**config.mk**
```make
export PLATFORM = asap7
export DESIGN_NAME = phase_decoder
export DESIGN_NICKNAME = d
export VERILOG_FILES = /design/src/rtl/phase_decoder.sv
export SDC_FILE = /design/constraint.sdc
export NUM_CORES = 1
export LEC_CHECK = 0
export CORE_MARGIN = 1.2
export CORE_UTILIZATION = 69
export CORNER = TC
export CTS_BUF_LIST = BUFx2_ASAP7_75t_R BUFx4_ASAP7_75t_R BUFx8_ASAP7_75t_R
export DETAILED_ROUTE_END_ITERATION = 8
export DONT_BUFFER_PORTS = 1
export PLACE_DENSITY = 0.91
export SLEW_MARGIN = 25
export SYNTH_ARGS = -nofsm -noshare
export SYNTH_HDL_FRONTEND = slang
export SYNTH_SLANG_ARGS = --single-unit
```
**constraint.sdc**
```tcl
# times in ps, capacitances in fF
create_clock -name CLK -period 480 [get_ports CLK]
set_input_delay 0 -clock CLK [delete_from_list [all_inputs] [get_ports CLK]]
set_output_delay 0 -clock CLK [all_outputs]
set_load 5 [all_outputs]
```
**src/rtl/phase_decoder.sv**
```systemverilog
// phase_decoder: receiver for the one-hot 4-phase sequencer bus.
// Optional descending-sequence acceptance via PHASE_DECODER_REVERSE_EN.
module phase_decoder #(
   parameter int LOCK_CNT = 4,
   parameter int ERR_W    = 8
) (
   input  logic             CLK,
   input  logic             CLR,
   input  logic             E,
   input  logic [3:0]       PH,
   output logic [1:0]       IDX,
   output logic             VALID,
   output logic             LOCK,
   output logic             ERR,
   output logic [ERR_W-1:0] ERR_CNT,
   output logic             DIR
);

   localparam logic [1:0] S_IDLE  = 2'd0;
   localparam logic [1:0] S_ACQ   = 2'd1;
   localparam logic [1:0] S_LOCK  = 2'd2;
   localparam logic [1:0] S_FAULT = 2'd3;

   localparam logic [3:0]       LOCK_N  = 4'(LOCK_CNT);
   localparam logic [ERR_W-1:0] CNT_MAX = '1;

   logic [1:0]       state_q;
   logic [1:0]       state_n;
   logic [1:0]       idx_q;
   logic [1:0]       idx_n;
   logic [3:0]       good_q;
   logic [3:0]       good_n;
   logic             valid_q;
   logic             lock_q;
   logic             err_q;
   logic             err_n;
   logic [ERR_W-1:0] cnt_q;

   logic             ph_one;
   logic [1:0]       ph_idx;
   logic [1:0]       idx_up;
   logic [1:0]       idx_dn;
   logic             step_up;
   logic             step_dn;
   logic             fwd_ok;
   logic             rev_take;
   logic [3:0]       good_inc;
   logic             hit_lock;

`ifdef PHASE_DECODER_REVERSE_EN
   logic dir_q;
   logic dir_n;

   // First correct step of an acquisition may go downward and fixes DIR.
   assign rev_take = (good_q == 4'd0) && !dir_q && step_dn;
`else
   logic dir_q;

   assign dir_q    = 1'b0;
   assign rev_take = 1'b0;
`endif

   // Exactly one bit set: nonzero and clearing the lowest bit leaves zero.
   assign ph_one = (PH != 4'd0) && ((PH & (PH - 4'd1)) == 4'd0);

   // Index of the highest set bit; only consumed when ph_one is true.
   always_comb begin
      ph_idx = 2'd0;
      case (1'b1)
         PH[3]:   ph_idx = 2'd3;
         PH[2]:   ph_idx = 2'd2;
         PH[1]:   ph_idx = 2'd1;
         default: ph_idx = 2'd0;
      endcase
   end

   assign idx_up   = idx_q + 2'd1;
   assign idx_dn   = idx_q - 2'd1;
   assign step_up  = (ph_idx == idx_up);
   assign step_dn  = (ph_idx == idx_dn);
   assign fwd_ok   = ph_one && (dir_q ? step_dn : step_up);
   assign good_inc = good_q + 4'd1;
   assign hit_lock = (good_inc == LOCK_N);

   // Next-state, index, step counter and error decision for one sample.
   always_comb begin
      state_n = state_q;
      idx_n   = idx_q;
      good_n  = good_q;
      err_n   = 1'b0;
`ifdef PHASE_DECODER_REVERSE_EN
      dir_n   = dir_q;
`endif
      if (E) begin
         unique case (state_q)
            S_IDLE, S_FAULT: begin
               if (ph_one) begin
                  idx_n   = ph_idx;
                  good_n  = 4'd0;
                  state_n = S_ACQ;
`ifdef PHASE_DECODER_REVERSE_EN
                  dir_n   = 1'b0;
`endif
               end else begin
                  err_n = 1'b1;
               end
            end
            S_ACQ: begin
               if (!ph_one) begin
                  err_n   = 1'b1;
                  state_n = S_IDLE;
               end else if (fwd_ok || rev_take) begin
                  idx_n  = ph_idx;
                  good_n = good_inc;
                  if (hit_lock) begin
                     state_n = S_LOCK;
                  end
`ifdef PHASE_DECODER_REVERSE_EN
                  if (rev_take) begin
                     dir_n = 1'b1;
                  end
`endif
               end else begin
                  err_n  = 1'b1;
                  idx_n  = ph_idx;
                  good_n = 4'd0;
               end
            end
            S_LOCK: begin
               if (fwd_ok) begin
                  idx_n = ph_idx;
               end else begin
                  err_n   = 1'b1;
                  state_n = S_FAULT;
               end
            end
            default: begin
               state_n = S_IDLE;
            end
         endcase
      end
   end

   // Core state registers; outputs are registered from the next values.
   always_ff @(posedge CLK or negedge CLR) begin
      if (!CLR) begin
         state_q <= S_IDLE;
         idx_q   <= 2'd0;
         good_q  <= 4'd0;
         valid_q <= 1'b0;
         lock_q  <= 1'b0;
         err_q   <= 1'b0;
      end else begin
         state_q <= state_n;
         idx_q   <= idx_n;
         good_q  <= good_n;
         valid_q <= (state_n == S_ACQ) || (state_n == S_LOCK);
         lock_q  <= (state_n == S_LOCK);
         err_q   <= err_n;
      end
   end

   // Saturating error counter, cleared only by reset.
   always_ff @(posedge CLK or negedge CLR) begin
      if (!CLR) begin
         cnt_q <= '0;
      end else if (err_n && (cnt_q != CNT_MAX)) begin
         cnt_q <= cnt_q + 1'b1;
      end
   end

`ifdef PHASE_DECODER_REVERSE_EN
   // Direction latch, reloaded to ascending on every acquisition start.
   always_ff @(posedge CLK or negedge CLR) begin
      if (!CLR) begin
         dir_q <= 1'b0;
      end else begin
         dir_q <= dir_n;
      end
   end
`endif

   assign IDX     = idx_q;
   assign VALID   = valid_q;
   assign LOCK    = lock_q;
   assign ERR     = err_q;
   assign ERR_CNT = cnt_q;
   assign DIR     = dir_q;

endmodule
```
# Yosys cells after proc, flatten, opt, wreduce, memory -nomap -nowiden
# Cells that the tools add are included.
dict set report classes {
  n_addsub 4
  eq_ne 12
  muxes 22
  bitwise_logic 1
  reduce_logical 12
}
# cell count
set ops {}
lappend ops {{$mux W2} 10}
lappend ops {{$mux W4} 3}
lappend ops {{$add A8 B1 Y8 const B} 1}
lappend ops {{$ne A8 B8 Y1 const B} 1}
lappend ops {{$pmux W4 S2} 1}
lappend ops {{$eq A2 B2 Y1 const B} 3}
lappend ops {{$ne A2 B2 Y1 const B} 3}
lappend ops {{$pmux W2 S3} 1}
lappend ops {{$mux W1} 5}
lappend ops {{$add A4 B1 Y4 const B} 1}
lappend ops {{$and A4 B4 Y4} 1}
lappend ops {{$eq A2 B1 Y1 const B} 2}
lappend ops {{$eq A4 B3 Y1 const B} 1}
lappend ops {{$logic_not A4 Y1} 1}
lappend ops {{$pmux W2 S2} 1}
lappend ops {{$reduce_and A4 Y1} 1}
lappend ops {{$reduce_bool A4 Y1} 1}
lappend ops {{$sub A4 B1 Y4 const B} 1}
lappend ops {{$logic_and A1 B1 Y1} 3}
lappend ops {{$pmux W1 S3} 1}
lappend ops {{$reduce_and A3 Y1} 1}
lappend ops {{$reduce_or A3 Y1} 1}
lappend ops {{$add A2 B1 Y2 const B} 1}
lappend ops {{$eq A2 B2 Y1} 1}
lappend ops {{5 further kinds} 5}
dict set report word_totals {
  register_bits 19
  output_inout_bits 14
  wordCells 58
}

# Depth between registers and ports, before layout
# Gate-level depths: netlist (run 1).
dict set report logic_depth {
  word_depth 11
  ltp_mapped 8
  ltp_nobuf 6
}

# Least setup slack after synthesis (run 1)
# OpenSTA, ideal clock, no wires.
dict set report synth_timing {
  kind {reg2reg}
  from {register idx_q[1], in the netlist IDX[1]}
  to {register cnt_q[3], in the netlist ERR_CNT[3]}
  setup_ps 28.6
  arrival_ps 266.8
  t_required_ps 451.4
  path_slack_ps 184.6
  path_stages_with_launch 8
  n_path_buf 1
  period_less_slack_ps 295.4
  path_cell_list {DFFASRHQNx1 > INVx1 > OR3x1 > AO21x1 > AND4x1 > BUFx3 > AND5x1 > XNOR2x1}
}
dict set report synth_via {
  elab_chain_len 8
}
# element line_no
set synth_rtl {}
lappend synth_rtl {{from (decl)} 29} ;# logic [1:0] idx_q;
lappend synth_rtl {{from (signal assigned)} 155} ;# idx_q <= idx_n;
lappend synth_rtl {{$add A2 B1 Y2 *} 77} ;# assign idx_up = idx_q + 2'd1;
lappend synth_rtl {{$eq A2 B2 Y1 *} 79} ;# assign step_up = (ph_idx == idx_up);
lappend synth_rtl {{$logic_and A1 B1 Y1 *} 81} ;# assign fwd_ok = ph_one && (dir_q ? step_dn : step_up);
lappend synth_rtl {{$mux W1 *} {112, 130}}
lappend synth_rtl {{$mux W1} 109} ;# if (!ph_one) begin
lappend synth_rtl {{$pmux W1 S3 *} 95} ;# unique case (state_q)
lappend synth_rtl {{$mux W1 *} 94} ;# if (E) begin
lappend synth_rtl {{$logic_and A1 B1 Y1 *} 167} ;# end else if (err_n && (cnt_q != CNT_MAX)) begin
lappend synth_rtl {{to (signal assigned)} 168} ;# cnt_q <= cnt_q + 1'b1;
lappend synth_rtl {{to (decl)} 37} ;# logic [ERR_W-1:0] cnt_q;
# Every way passes the cells marked *; elsewhere a longest branch is shown, timed or not.
# A chain may end at the register's enable or synchronous reset.

# Worst setup path in the final report (run 1)
# Same ends and word-level chain as after synthesis.

==> impl_results.md, run 1 <==
- Status: completed
- DRC Markers: 0
- RSZ-0062 raised after global routing: no
- FF-to-FF End: ERR_CNT[3]
- Gate power share: 45.3%
- Die Y: 7.460 um
- Buf/Inv on CP: 1
- CTS tree: done
- HPWL after DPL: 233.9 um
- GRT Total Usage: 7.210%
- # IOs: 21
- Peak supply drop: 5.866 mV
- Hold Crit Class: primary input to asynchronous set/reset pin
- Vias in the first global route: 1218
- Seq cells post-synth: 19
- Grt ovf: 0
- Static Leakage: 12.99 nW
- Async set-or-reset flop fraction in the synthesized netlist: 100.0%
- Startpoint types: flop
- Clk sinks: 19
- Clk Latency, worst-skew pair: 46 ps
- WL final: 320 um
- Wirelength per Cell: 1.624 um
- Clk slew on worst S/H paths: 34 ps
- Hold Buf Count CTS: 12
- Avg Vias per Cell: 6.528
- Total power: 0.1941 mW
- CORE AREA: 24.14 um2
- Commonest non-fill, non-tap cell in the layout: INVx1
- Main synth FF type: DFFASRHQNx1
- Syn avg cell area: 0.1339 um2
- Slowest CP cell: DFFASRHQNx1
- Rows: 18
- R2R Setup Slk: 162 ps
- Area post-placement: 18.98 um2
- Root Buffer: BUFx2
- Area Growth Syn to Fin: 13.94%
- Slew Limit Fails: 0
- Crit end category: flop
- IO buf count: 0
- Synthesized area: 17.67 um2
- Initial Util: 73.19%
- Nets: 169
- Die ar.: 55.65 um2
- Pwr Density: 9641 mW/mm2
- Distinct cell type count after synthesis: 30
- Post-DRT Antenna Nets: 0
- Crit Path Max Fanout: 9
- Relative slew slack: 74.55%
- Vias: 1286
- Post-Synthesis Cells: 132
- Layout cell share with drive strength beyond 1: 26.71%
- Period minus WS final: 318.4 ps
- Register area share after synthesis: 40.76%
- CP Class: flop to flop
- 1st-iter DRT viols: 51
- Fillers: 111
- Sequential fraction of design power: 43.7%
- Worst Max-Slew Pin Slew: 81.45 ps
- MaxCap Viol Count: 0
- CTS buffer count: 3
- Most frequent cells in the layout: INVx1, DFFASRHQNx1, TIEHIx1, BUFx2, OR3x1
- Clock Skew: 4.336 ps
- NetSw: 0.08561 mW
- Final RePlAce weighted congestion: 0.5049
- Required time of the critical path: 508 ps
- Die X-Extent: 7.460 um
- Kind of cell adding the most delay to the critical path: simple AND/OR/NAND/NOR gates
- Dpl ws: 163.4 ps
- Bufs on Longest Clock Path: 2
- Final Cell Area: 20.14 um2
- Fin crit share: 66.34%
- Switching power share of the total: 44.10%
- Worst r2r path cells: 6
- Worst path cell trace: INVx1, OR3x1, AO21x1, AND4x1, AND5x1, XNOR2x1
- 1st-pass router iterations: 2
- First-pass GRT wire length: 538 um
- Post-CTS Setup Inserts: 0
- Critical R2R Launch: IDX[1]
- Resized Gates After CTS: 0
- Crit path largest cell delay: 80 ps
- Clock group share of total power: 11.0%
- H-tree depth: 1
- Hold Vio Cnt, Final: 0
- Achievable clock frequency: 3140 MHz
- Internal power: 0.1085 mW
- Final setup vio count: 0
- Ys Warns: 1
- Worst Slack Setup Final: 161.6 ps
- Pin count of the biggest net entering global routing: 20
- Fin Setup TNS: 0 ps
- Worst hold slack: 3.465 ps
- # diodes: 0
- WP data arrival: 346 ps
-- worst max-delay path by stage --
stage / from / to / cells after the start
2_1_floorplan: IDX[1] / ERR_CNT[3] / 7
3_3_place_gp: IDX[1] / ERR_CNT[3] / 6
3_5_place_dp: IDX[1] / ERR_CNT[3] / 6
4_1_cts: IDX[1] / ERR_CNT[3] / 6
5_1_grt: IDX[1] / ERR_CNT[3] / 6
6_report: IDX[1] / ERR_CNT[3] / 6
-- Yosys cell counts, types with 4 or more instances --
cell,n,area share [%]
OR4x1,4,2.3
NAND2x1,6,3.0
INVx1,21,5.2
XNOR2x1,4,4.0
DFFASRHQNx1,19,41
AND4x1,7,4.0
XNOR2x2,4,3.6
AND2x2,8,4.0
OR2x2,4,2.0
NOR2x1,8,4.0
OA21x2,4,2.3
AO21x1,8,4.0
OR3x1,10,5.0
AND3x1,4,2.0
-- stage by stage --
step                utilization, %  cells
floorplan                        -    150
global placement             78.62    181
detailed placement           78.62    181
CTS                          83.39    197
global route                 83.39    197
finish                       83.39    197
-- routing by layer --
| metal | share of wire, % | vias up | global-route usage [%] | routed length, um |
|---|---|---|---|---|
| M1 | - | 472 | - | - |
| M2 | 33 | 706 | 14.34 | 105 |
| M3 | 53 | 92 | 15.81 | 171 |
| M4 | 9.7 | 16 | 2.390 | 31 |
| M5 | 3.8 | 0 | 2.376 | 12 |
| M6 | 0 | 0 | 0 | 0 |
| M7 | 0 | - | 0 | 0 |
-- layout make-up --
class,instances,area (um2),share of cell area [%]
multi-input cells,83,8.821,43.81
tie cells,20,0.8748,4.345
well taps,36,1.050,5.214
clock buffers,3,0.2187,1.086
inverters,23,1.035,5.141
clock inverters,1,0.05832,0.2896
repair buffers,12,0.8748,4.345
flip-flops and latches,19,7.203,35.77
-- kinds of logic after synthesis --
logic type	after synthesis	share of synthesized area, %
and+or+nand+nor	54	28.14
buffers and inverters	28	8.828
other	2	0.4950
DFF	19	40.76
AOI/OAI and AO/OA	19	12.38
xor gates and xnor gates	10	9.406
-- registers in the layout, indices dropped and copies added (netlist names) --
name     flops
good_q       4
ERR_CNT      8
VALID        1
IDX          2
ERR          1
state_q      2
LOCK         1
-- worst reg2reg max path, stage by stage, from the launching register on --
cell and delay (ps):
DFFASRHQNx1 80, INVx1 46, OR3x1 25, AO21x1 16
AND4x1 57, AND5x1 54, XNOR2x1 24
-- power by group through the flow --
stage | logic, mW | clock network [mW] | registers [mW]
after floorplan | 0.0816 | 0 | 0.0827
after global placement | 0.0823 | 0 | 0.0854
after detailed placement | 0.0839 | 0 | 0.0863
after CTS | 0.0877 | 0.0217 | 0.0847
after global routing | 0.0918 | 0.0230 | 0.0862
final | 0.0879 | 0.0214 | 0.0848
(Power assumes the default switching activity.)
==> run 2: changes to the inputs <==
- ABC_AREA: unset -> 1
- CORE_UTILIZATION: 69 -> 64
- PLACE_DENSITY: 0.91 -> 0.85
- clock period: 480 -> 300 ps (I/O delays scaled with it)
==> run 2 against run 1 <==
  * Critical path depth rose by 2
  * Maximum frequency rose by 8.3%
  * Total power rose by 81%
  * Clock-buffer cell count rose by 1
  * Non-clock buffer count rose by 16
  * Cell count rose by 10%
  * Routed wire length rose by 9.1%
  * First-iteration DRC count fell by 80%
==> impl_results.md, run 2 <==
- Final setup vio count: 0
- Post-Synthesis Cells: 131
- CTS tree: done
- Initial Util: 67.55%
- Seq cells post-synth: 19
- IO buf count: 0
- CP Class: flop to flop
- 1st-iter DRT viols: 10
- # IOs: 21
- Clk sinks: 19
- Die X-Extent: 7.725 um
- Distinct cell type count after synthesis: 24
- Peak supply drop: 11.04 mV
- Most frequent cells in the layout: INVx1, DFFASRHQNx1, TIEHIx1, BUFx2, NOR2x1
- Slew Limit Fails: 0
- Required time of the critical path: 332 ps
- Utilization after layout: 83.18%
- Fin crit share: 97.99%
- Avg Vias per Cell: 5.825
- Final RePlAce weighted congestion: 0.4858
- Vias in the first global route: 1156
- Clk Latency, worst-skew pair: 47 ps
- CTS buffer count: 3
- Max reg flops: 8
- Post-synth top area share: 39.68%
- Grt ovf: 0
- Synth area leaders: DFFASRHQNx1, XOR2x2, OAI21x1, NOR2x1, AOI21x1
- HPWL after DPL: 224.1 um
- Static Leakage: 15.86 nW
- Multi-input logic area: 9.360 um2
- CORE AREA: 26.87 um2
- Synthesized area: 18.15 um2
- Worst Slack Setup Final: 6.018 ps
- Dpl ws: 7.878 ps
- 1st-pass router iterations: 2
- Crit end category: flop
- Wirelength per Cell: 1.608 um
- Pwr Density: 15710 mW/mm2
- Clk slew on worst S/H paths: 33 ps
- Rows: 19
- Status: completed
- WL final: 349 um
- GRT Total Usage: 6.644%
- Nets: 187
- Vias: 1264
- Syn avg cell area: 0.1386 um2
- Clock Skew: 3.575 ps
- Bufs on Longest Clock Path: 2
- Period minus WS final: 294.0 ps
- R2R Setup Slk: 6 ps
- Layout cell share with drive strength beyond 1: 35.75%
- Cell types with the highest counts after synthesis: INVx1, DFFASRHQNx1, NOR2x1
- Die ar.: 59.68 um2
- H-tree depth: 1
- Hold Crit Class: primary input to flop
- Startpoint types: flop
- Register area share after synthesis: 39.68%
- Worst hold slack: 2.941 ps
- FF/Latch Area: 7.203 um2
- Root Buffer: BUFx2
- Area Growth Syn to Fin: 23.13%
- First-pass GRT wire length: 505 um
- Hold Vio Cnt, Final: 0
- Crit Path Max Fanout: 6
- Async set-or-reset flop fraction in the synthesized netlist: 100.0%
- Achievable clock frequency: 3402 MHz
- Relative slew slack: 73.59%
- Cell taking the most area after synthesis: DFFASRHQNx1
- Commonest non-fill, non-tap cell in the layout: INVx1
- Post-DRT Antenna Nets: 0
- Pin count of the biggest net entering global routing: 20
- Main synth FF type: DFFASRHQNx1
- Worst Max-Slew Pin Slew: 84.50 ps
- DRC Markers: 0
- Die Y: 7.725 um
- Ys Warns: 1
- Fillers: 119
- MaxCap Viol Count: 0
- # diodes: 0
- Most frequent cell after synthesis: INVx1
- WP data arrival: 326 ps
==> run 2: report_power, final <==
part / switching [mW] / internal (mW) / total (mW)
Sequential: 0.0210 / 0.0944 / 0.115
Clock: 0.0236 / 0.0136 / 0.0372
Combinational: 0.118 / 0.0809 / 0.199
Total: 0.162 / 0.189 / 0.351
==> run 2: logic make-up (layout without fill, tap and decap cells) <==
| logic type | after synthesis | after routing | synth area share [%] |
|---|---|---|---|
| AND/OR/NAND/NOR | 47 | 47 | 25.86 |
| AO/OA/AOI/OAI | 25 | 25 | 15.82 |
| other | 2 | 20 | 0.4819 |
| XOR/XNOR | 11 | 11 | 9.880 |
| flip-flops | 19 | 19 | 39.68 |
| buffers and inverters | 27 | 57 | 8.273 |
==> run 2: final cells by class <==
cell class	count	share of cell area (%)
multi-input cells	83	41.88
flip-flops and latches	19	32.22
repair buffers	28	10.50
inverters	25	5.219
well taps	38	4.958
tie cells	20	3.914
clock buffers	4	1.305
==> run 2: worst paths after layout <==
kind	start	to	cells past startpoint
max	state_q[0]	IDX[0]	8
max reg2reg	state_q[0]	IDX[0]	8
max in group asynchronous	CLR	state_q[1]	4
min in group asynchronous	CLR	ERR_CNT[0]	4
min reg2reg	good_q[1]	good_q[1]	1
min	PH[2]	ERR	4
==> run 2: through the flow <==
stage	instance area [um2]	TNS, ps	std cells	power [mW]
floorplan	18.94	0	149	0.2719
global placement	20.50	0	194	0.2942
detailed placement	20.50	0	194	0.2994
CTS	21.88	0	213	0.3429
global route	22.35	-2.834	217	0.3637
finish	22.35	0	217	0.3511
==> run 2: per-layer routing <==
layer  share of wire, %  routed length (um)  up-vias  GRT usage [%]
M1                    -                   -      472              -
M2                   34                 118      681          14.61
M3                   51                 178       95          13.25
M4                   11                  38       16          2.311
M5                  3.7                  13        0          2.371
M6                    0                   0        0              0
M7                    0                   0        -              0
==> run 2: critical path: stages (launching register included) <==
cell         delay [ps]
DFFASRHQNx1          69
INVx1                26
NOR2x1               20
INVx1                18
AND3x1               48
AO21x1               41
NOR2x1               19
AOI21x1              15
BUFx2                20
==> run 2: timing repair <==
| item | CTS | global route |
|---|---|---|
| setup buffers | 0 | 4 |
| hold buffers | 15 | 0 |
| setup endpoints to repair | 0 | 1 |
| resized for setup | 0 | 0 |
| hold endpoints to repair | 29 | 0 |
==> run 3: changes to the inputs <==
- RECOVER_POWER: unset -> 50
==> run 3 against run 2 <==
  * Total power decreased by 0.28%
  * Non-clock buffer count stayed put
  * Register-to-register slack about the same
  * Clock skew up 0.15 ps
  * Die area is the same
  * Worst hold slack got worse by 0.15 ps
  * Clock-buffer cell count did not move
  * Via count up 0.32%
  * Maximum frequency fell by 0.13%
  * Highest routed layer unchanged
==> impl_results.md, run 3 (same netlist as run 2, synthesis figures left out) <==
- Grt M4 use: 2.311%
- Grt M2 use: 14.61%
- Resized Gates After CTS: 0
- IO buf count: 0
- Multi-input logic area: 9.360 um2
- WP data arrival: 326 ps
- Worst path cell trace: INVx1, NOR2x1, INVx1, AND3x1, AO21x1, NOR2x1, AOI21x1, BUFx2
- Required time of the critical path: 332 ps
- 1st-pass router iterations: 2
- Bufs on Longest Clock Path: 2
- Hold Vio Cnt, Final: 0
- Crit path largest cell delay: 69 ps
- HPWL after DPL: 224.1 um
- Kind of cell adding the most delay to the critical path: simple AND/OR/NAND/NOR gates
- Area Growth Syn to Fin: 22.89%
- Dpl ws: 7.878 ps
- Root Buffer: BUFx2
- CTS buffer count: 3
- Layout cell share with drive strength beyond 1: 35.75%
- Total power: 0.3501 mW
- Grt ovf: 0
- Grt M3 use: 13.25%
- CTS tree: done
- Fin crit share: 98.12%
- 1st-iter DRT viols: 10
- Commonest non-fill, non-tap cell in the layout: BUFx2
- Crit end category: flop
- # diodes: 0
- Status: completed
- Hold Crit Class: primary input to flop
- Initial Util: 67.55%
- Die ar.: 59.68 um2
- First-pass GRT wire length: 505 um
- Clk slew on worst S/H paths: 33 ps
- CP Class: flop to flop
- Final setup vio count: 0
- Avg Vias per Cell: 5.843
- Peak supply drop: 10.92 mV
- Max reg flops: 8
- Pwr Density: 15700 mW/mm2
- DR WL M3: 178 um
- Crit Path Max Fanout: 6
- HP Start: PH[2]
- Buf/Inv on CP: 3
- Die X-Extent: 7.725 um
- GRT Total Usage: 6.644%
- FF/Latch Area: 7.203 um2
- Relative slew slack: 73.57%
- Die Y: 7.725 um
- Crit path from: state_q[0]
- Most frequent cells in the layout: BUFx2, INVx1, DFFASRHQNx1, TIEHIx1, NOR2x1
- Utilization after layout: 83.02%
- CORE AREA: 26.87 um2
- M2 wire length: 117 um
- Period minus WS final: 294.4 ps
- Startpoint types: flop
- Nets: 187
- # IOs: 21
- Worst Max-Slew Pin Slew: 84.58 ps
- M4 wire length: 38 um
- Fillers: 120
- Clk Latency, worst-skew pair: 47 ps
- Vias in the first global route: 1156
- Post-DRT Antenna Nets: 0
- Clk sinks: 19
- Rows: 19
- MaxCap Viol Count: 0
- Critical R2R Launch: state_q[0]
- WL final: 348 um
- H-tree depth: 1
- Slew Limit Fails: 0
- Achievable clock frequency: 3397 MHz
- Wirelength per Cell: 1.604 um
- Vias: 1268
- Worst hold slack: 2.789 ps
- Pin count of the biggest net entering global routing: 20
- GRT Max-Usage Layer: M2
- Worst Slack Setup Final: 5.648 ps
- Slowest CP cell: DFFASRHQNx1
- Final RePlAce weighted congestion: 0.4858
- Clock Skew: 3.725 ps
- DRC Markers: 0
- Static Leakage: 15.69 nW
-- run 3: cell count changes in the layout (fill, tap and decap cells not counted) --
cell   delta
BUFx3     -3
BUFx2     +3
-- run 3: tightest hold or removal path, delay by kind of cell --
kind | cells | cell delay (ps)
AO/OA/AOI/OAI | 2 | 32
AND/OR/NAND/NOR | 2 | 36
-- run 3: metal layers --
metal  share of wire [%]  vias to the layer above
M4                    11                       16
M1                     -                      472
M7                     0                        -
M6                     0                        0
M5                   3.7                        0
M3                    51                       97
M2                    34                      683
-- run 3: power breakdown --
part	total [mW]	switching, mW	internal, mW
registers	0.115	0.0211	0.0944
clock network	0.0371	0.0235	0.0136
logic	0.198	0.117	0.0801
total	0.350	0.162	0.188
-- run 3: cell type report --
cell class / instances / share of cell area (%)
Tie cell: 20 / 3.922
Inverter: 25 / 5.229
Timing Repair Buffer: 28 / 10.33
Sequential cell: 19 / 32.29
Clock buffer: 4 / 1.307
Tap cell: 38 / 4.967
Multi-Input combinational cell: 83 / 41.96
-- run 3: worst paths after layout --
check	endpoint	slack (ps)	depth (start not counted)
setup / recovery	IDX[0]	6	8
hold / removal	ERR	3	4
setup reg to reg	IDX[0]	6	8
hold reg to reg	good_q[1]	62	1
max in group asynchronous	state_q[1]	269	4
min in group asynchronous	ERR_CNT[0]	6	4
-- run 3: through the flow --
step	cells	cell area [um2]	setup TNS (ps)
2_1_floorplan	149	18.94	0
3_3_place_gp	194	20.50	0
3_5_place_dp	194	20.50	0
4_1_cts	213	21.88	0
5_1_grt	217	22.31	-2.834
6_report	217	22.31	0
-- run 3: timing repair --
action	4_1_cts	5_1_grt
endpoints found under the hold margin	29	0
setup endpoints to repair	0	1
setup buffers	0	4
hold buffers	15	0
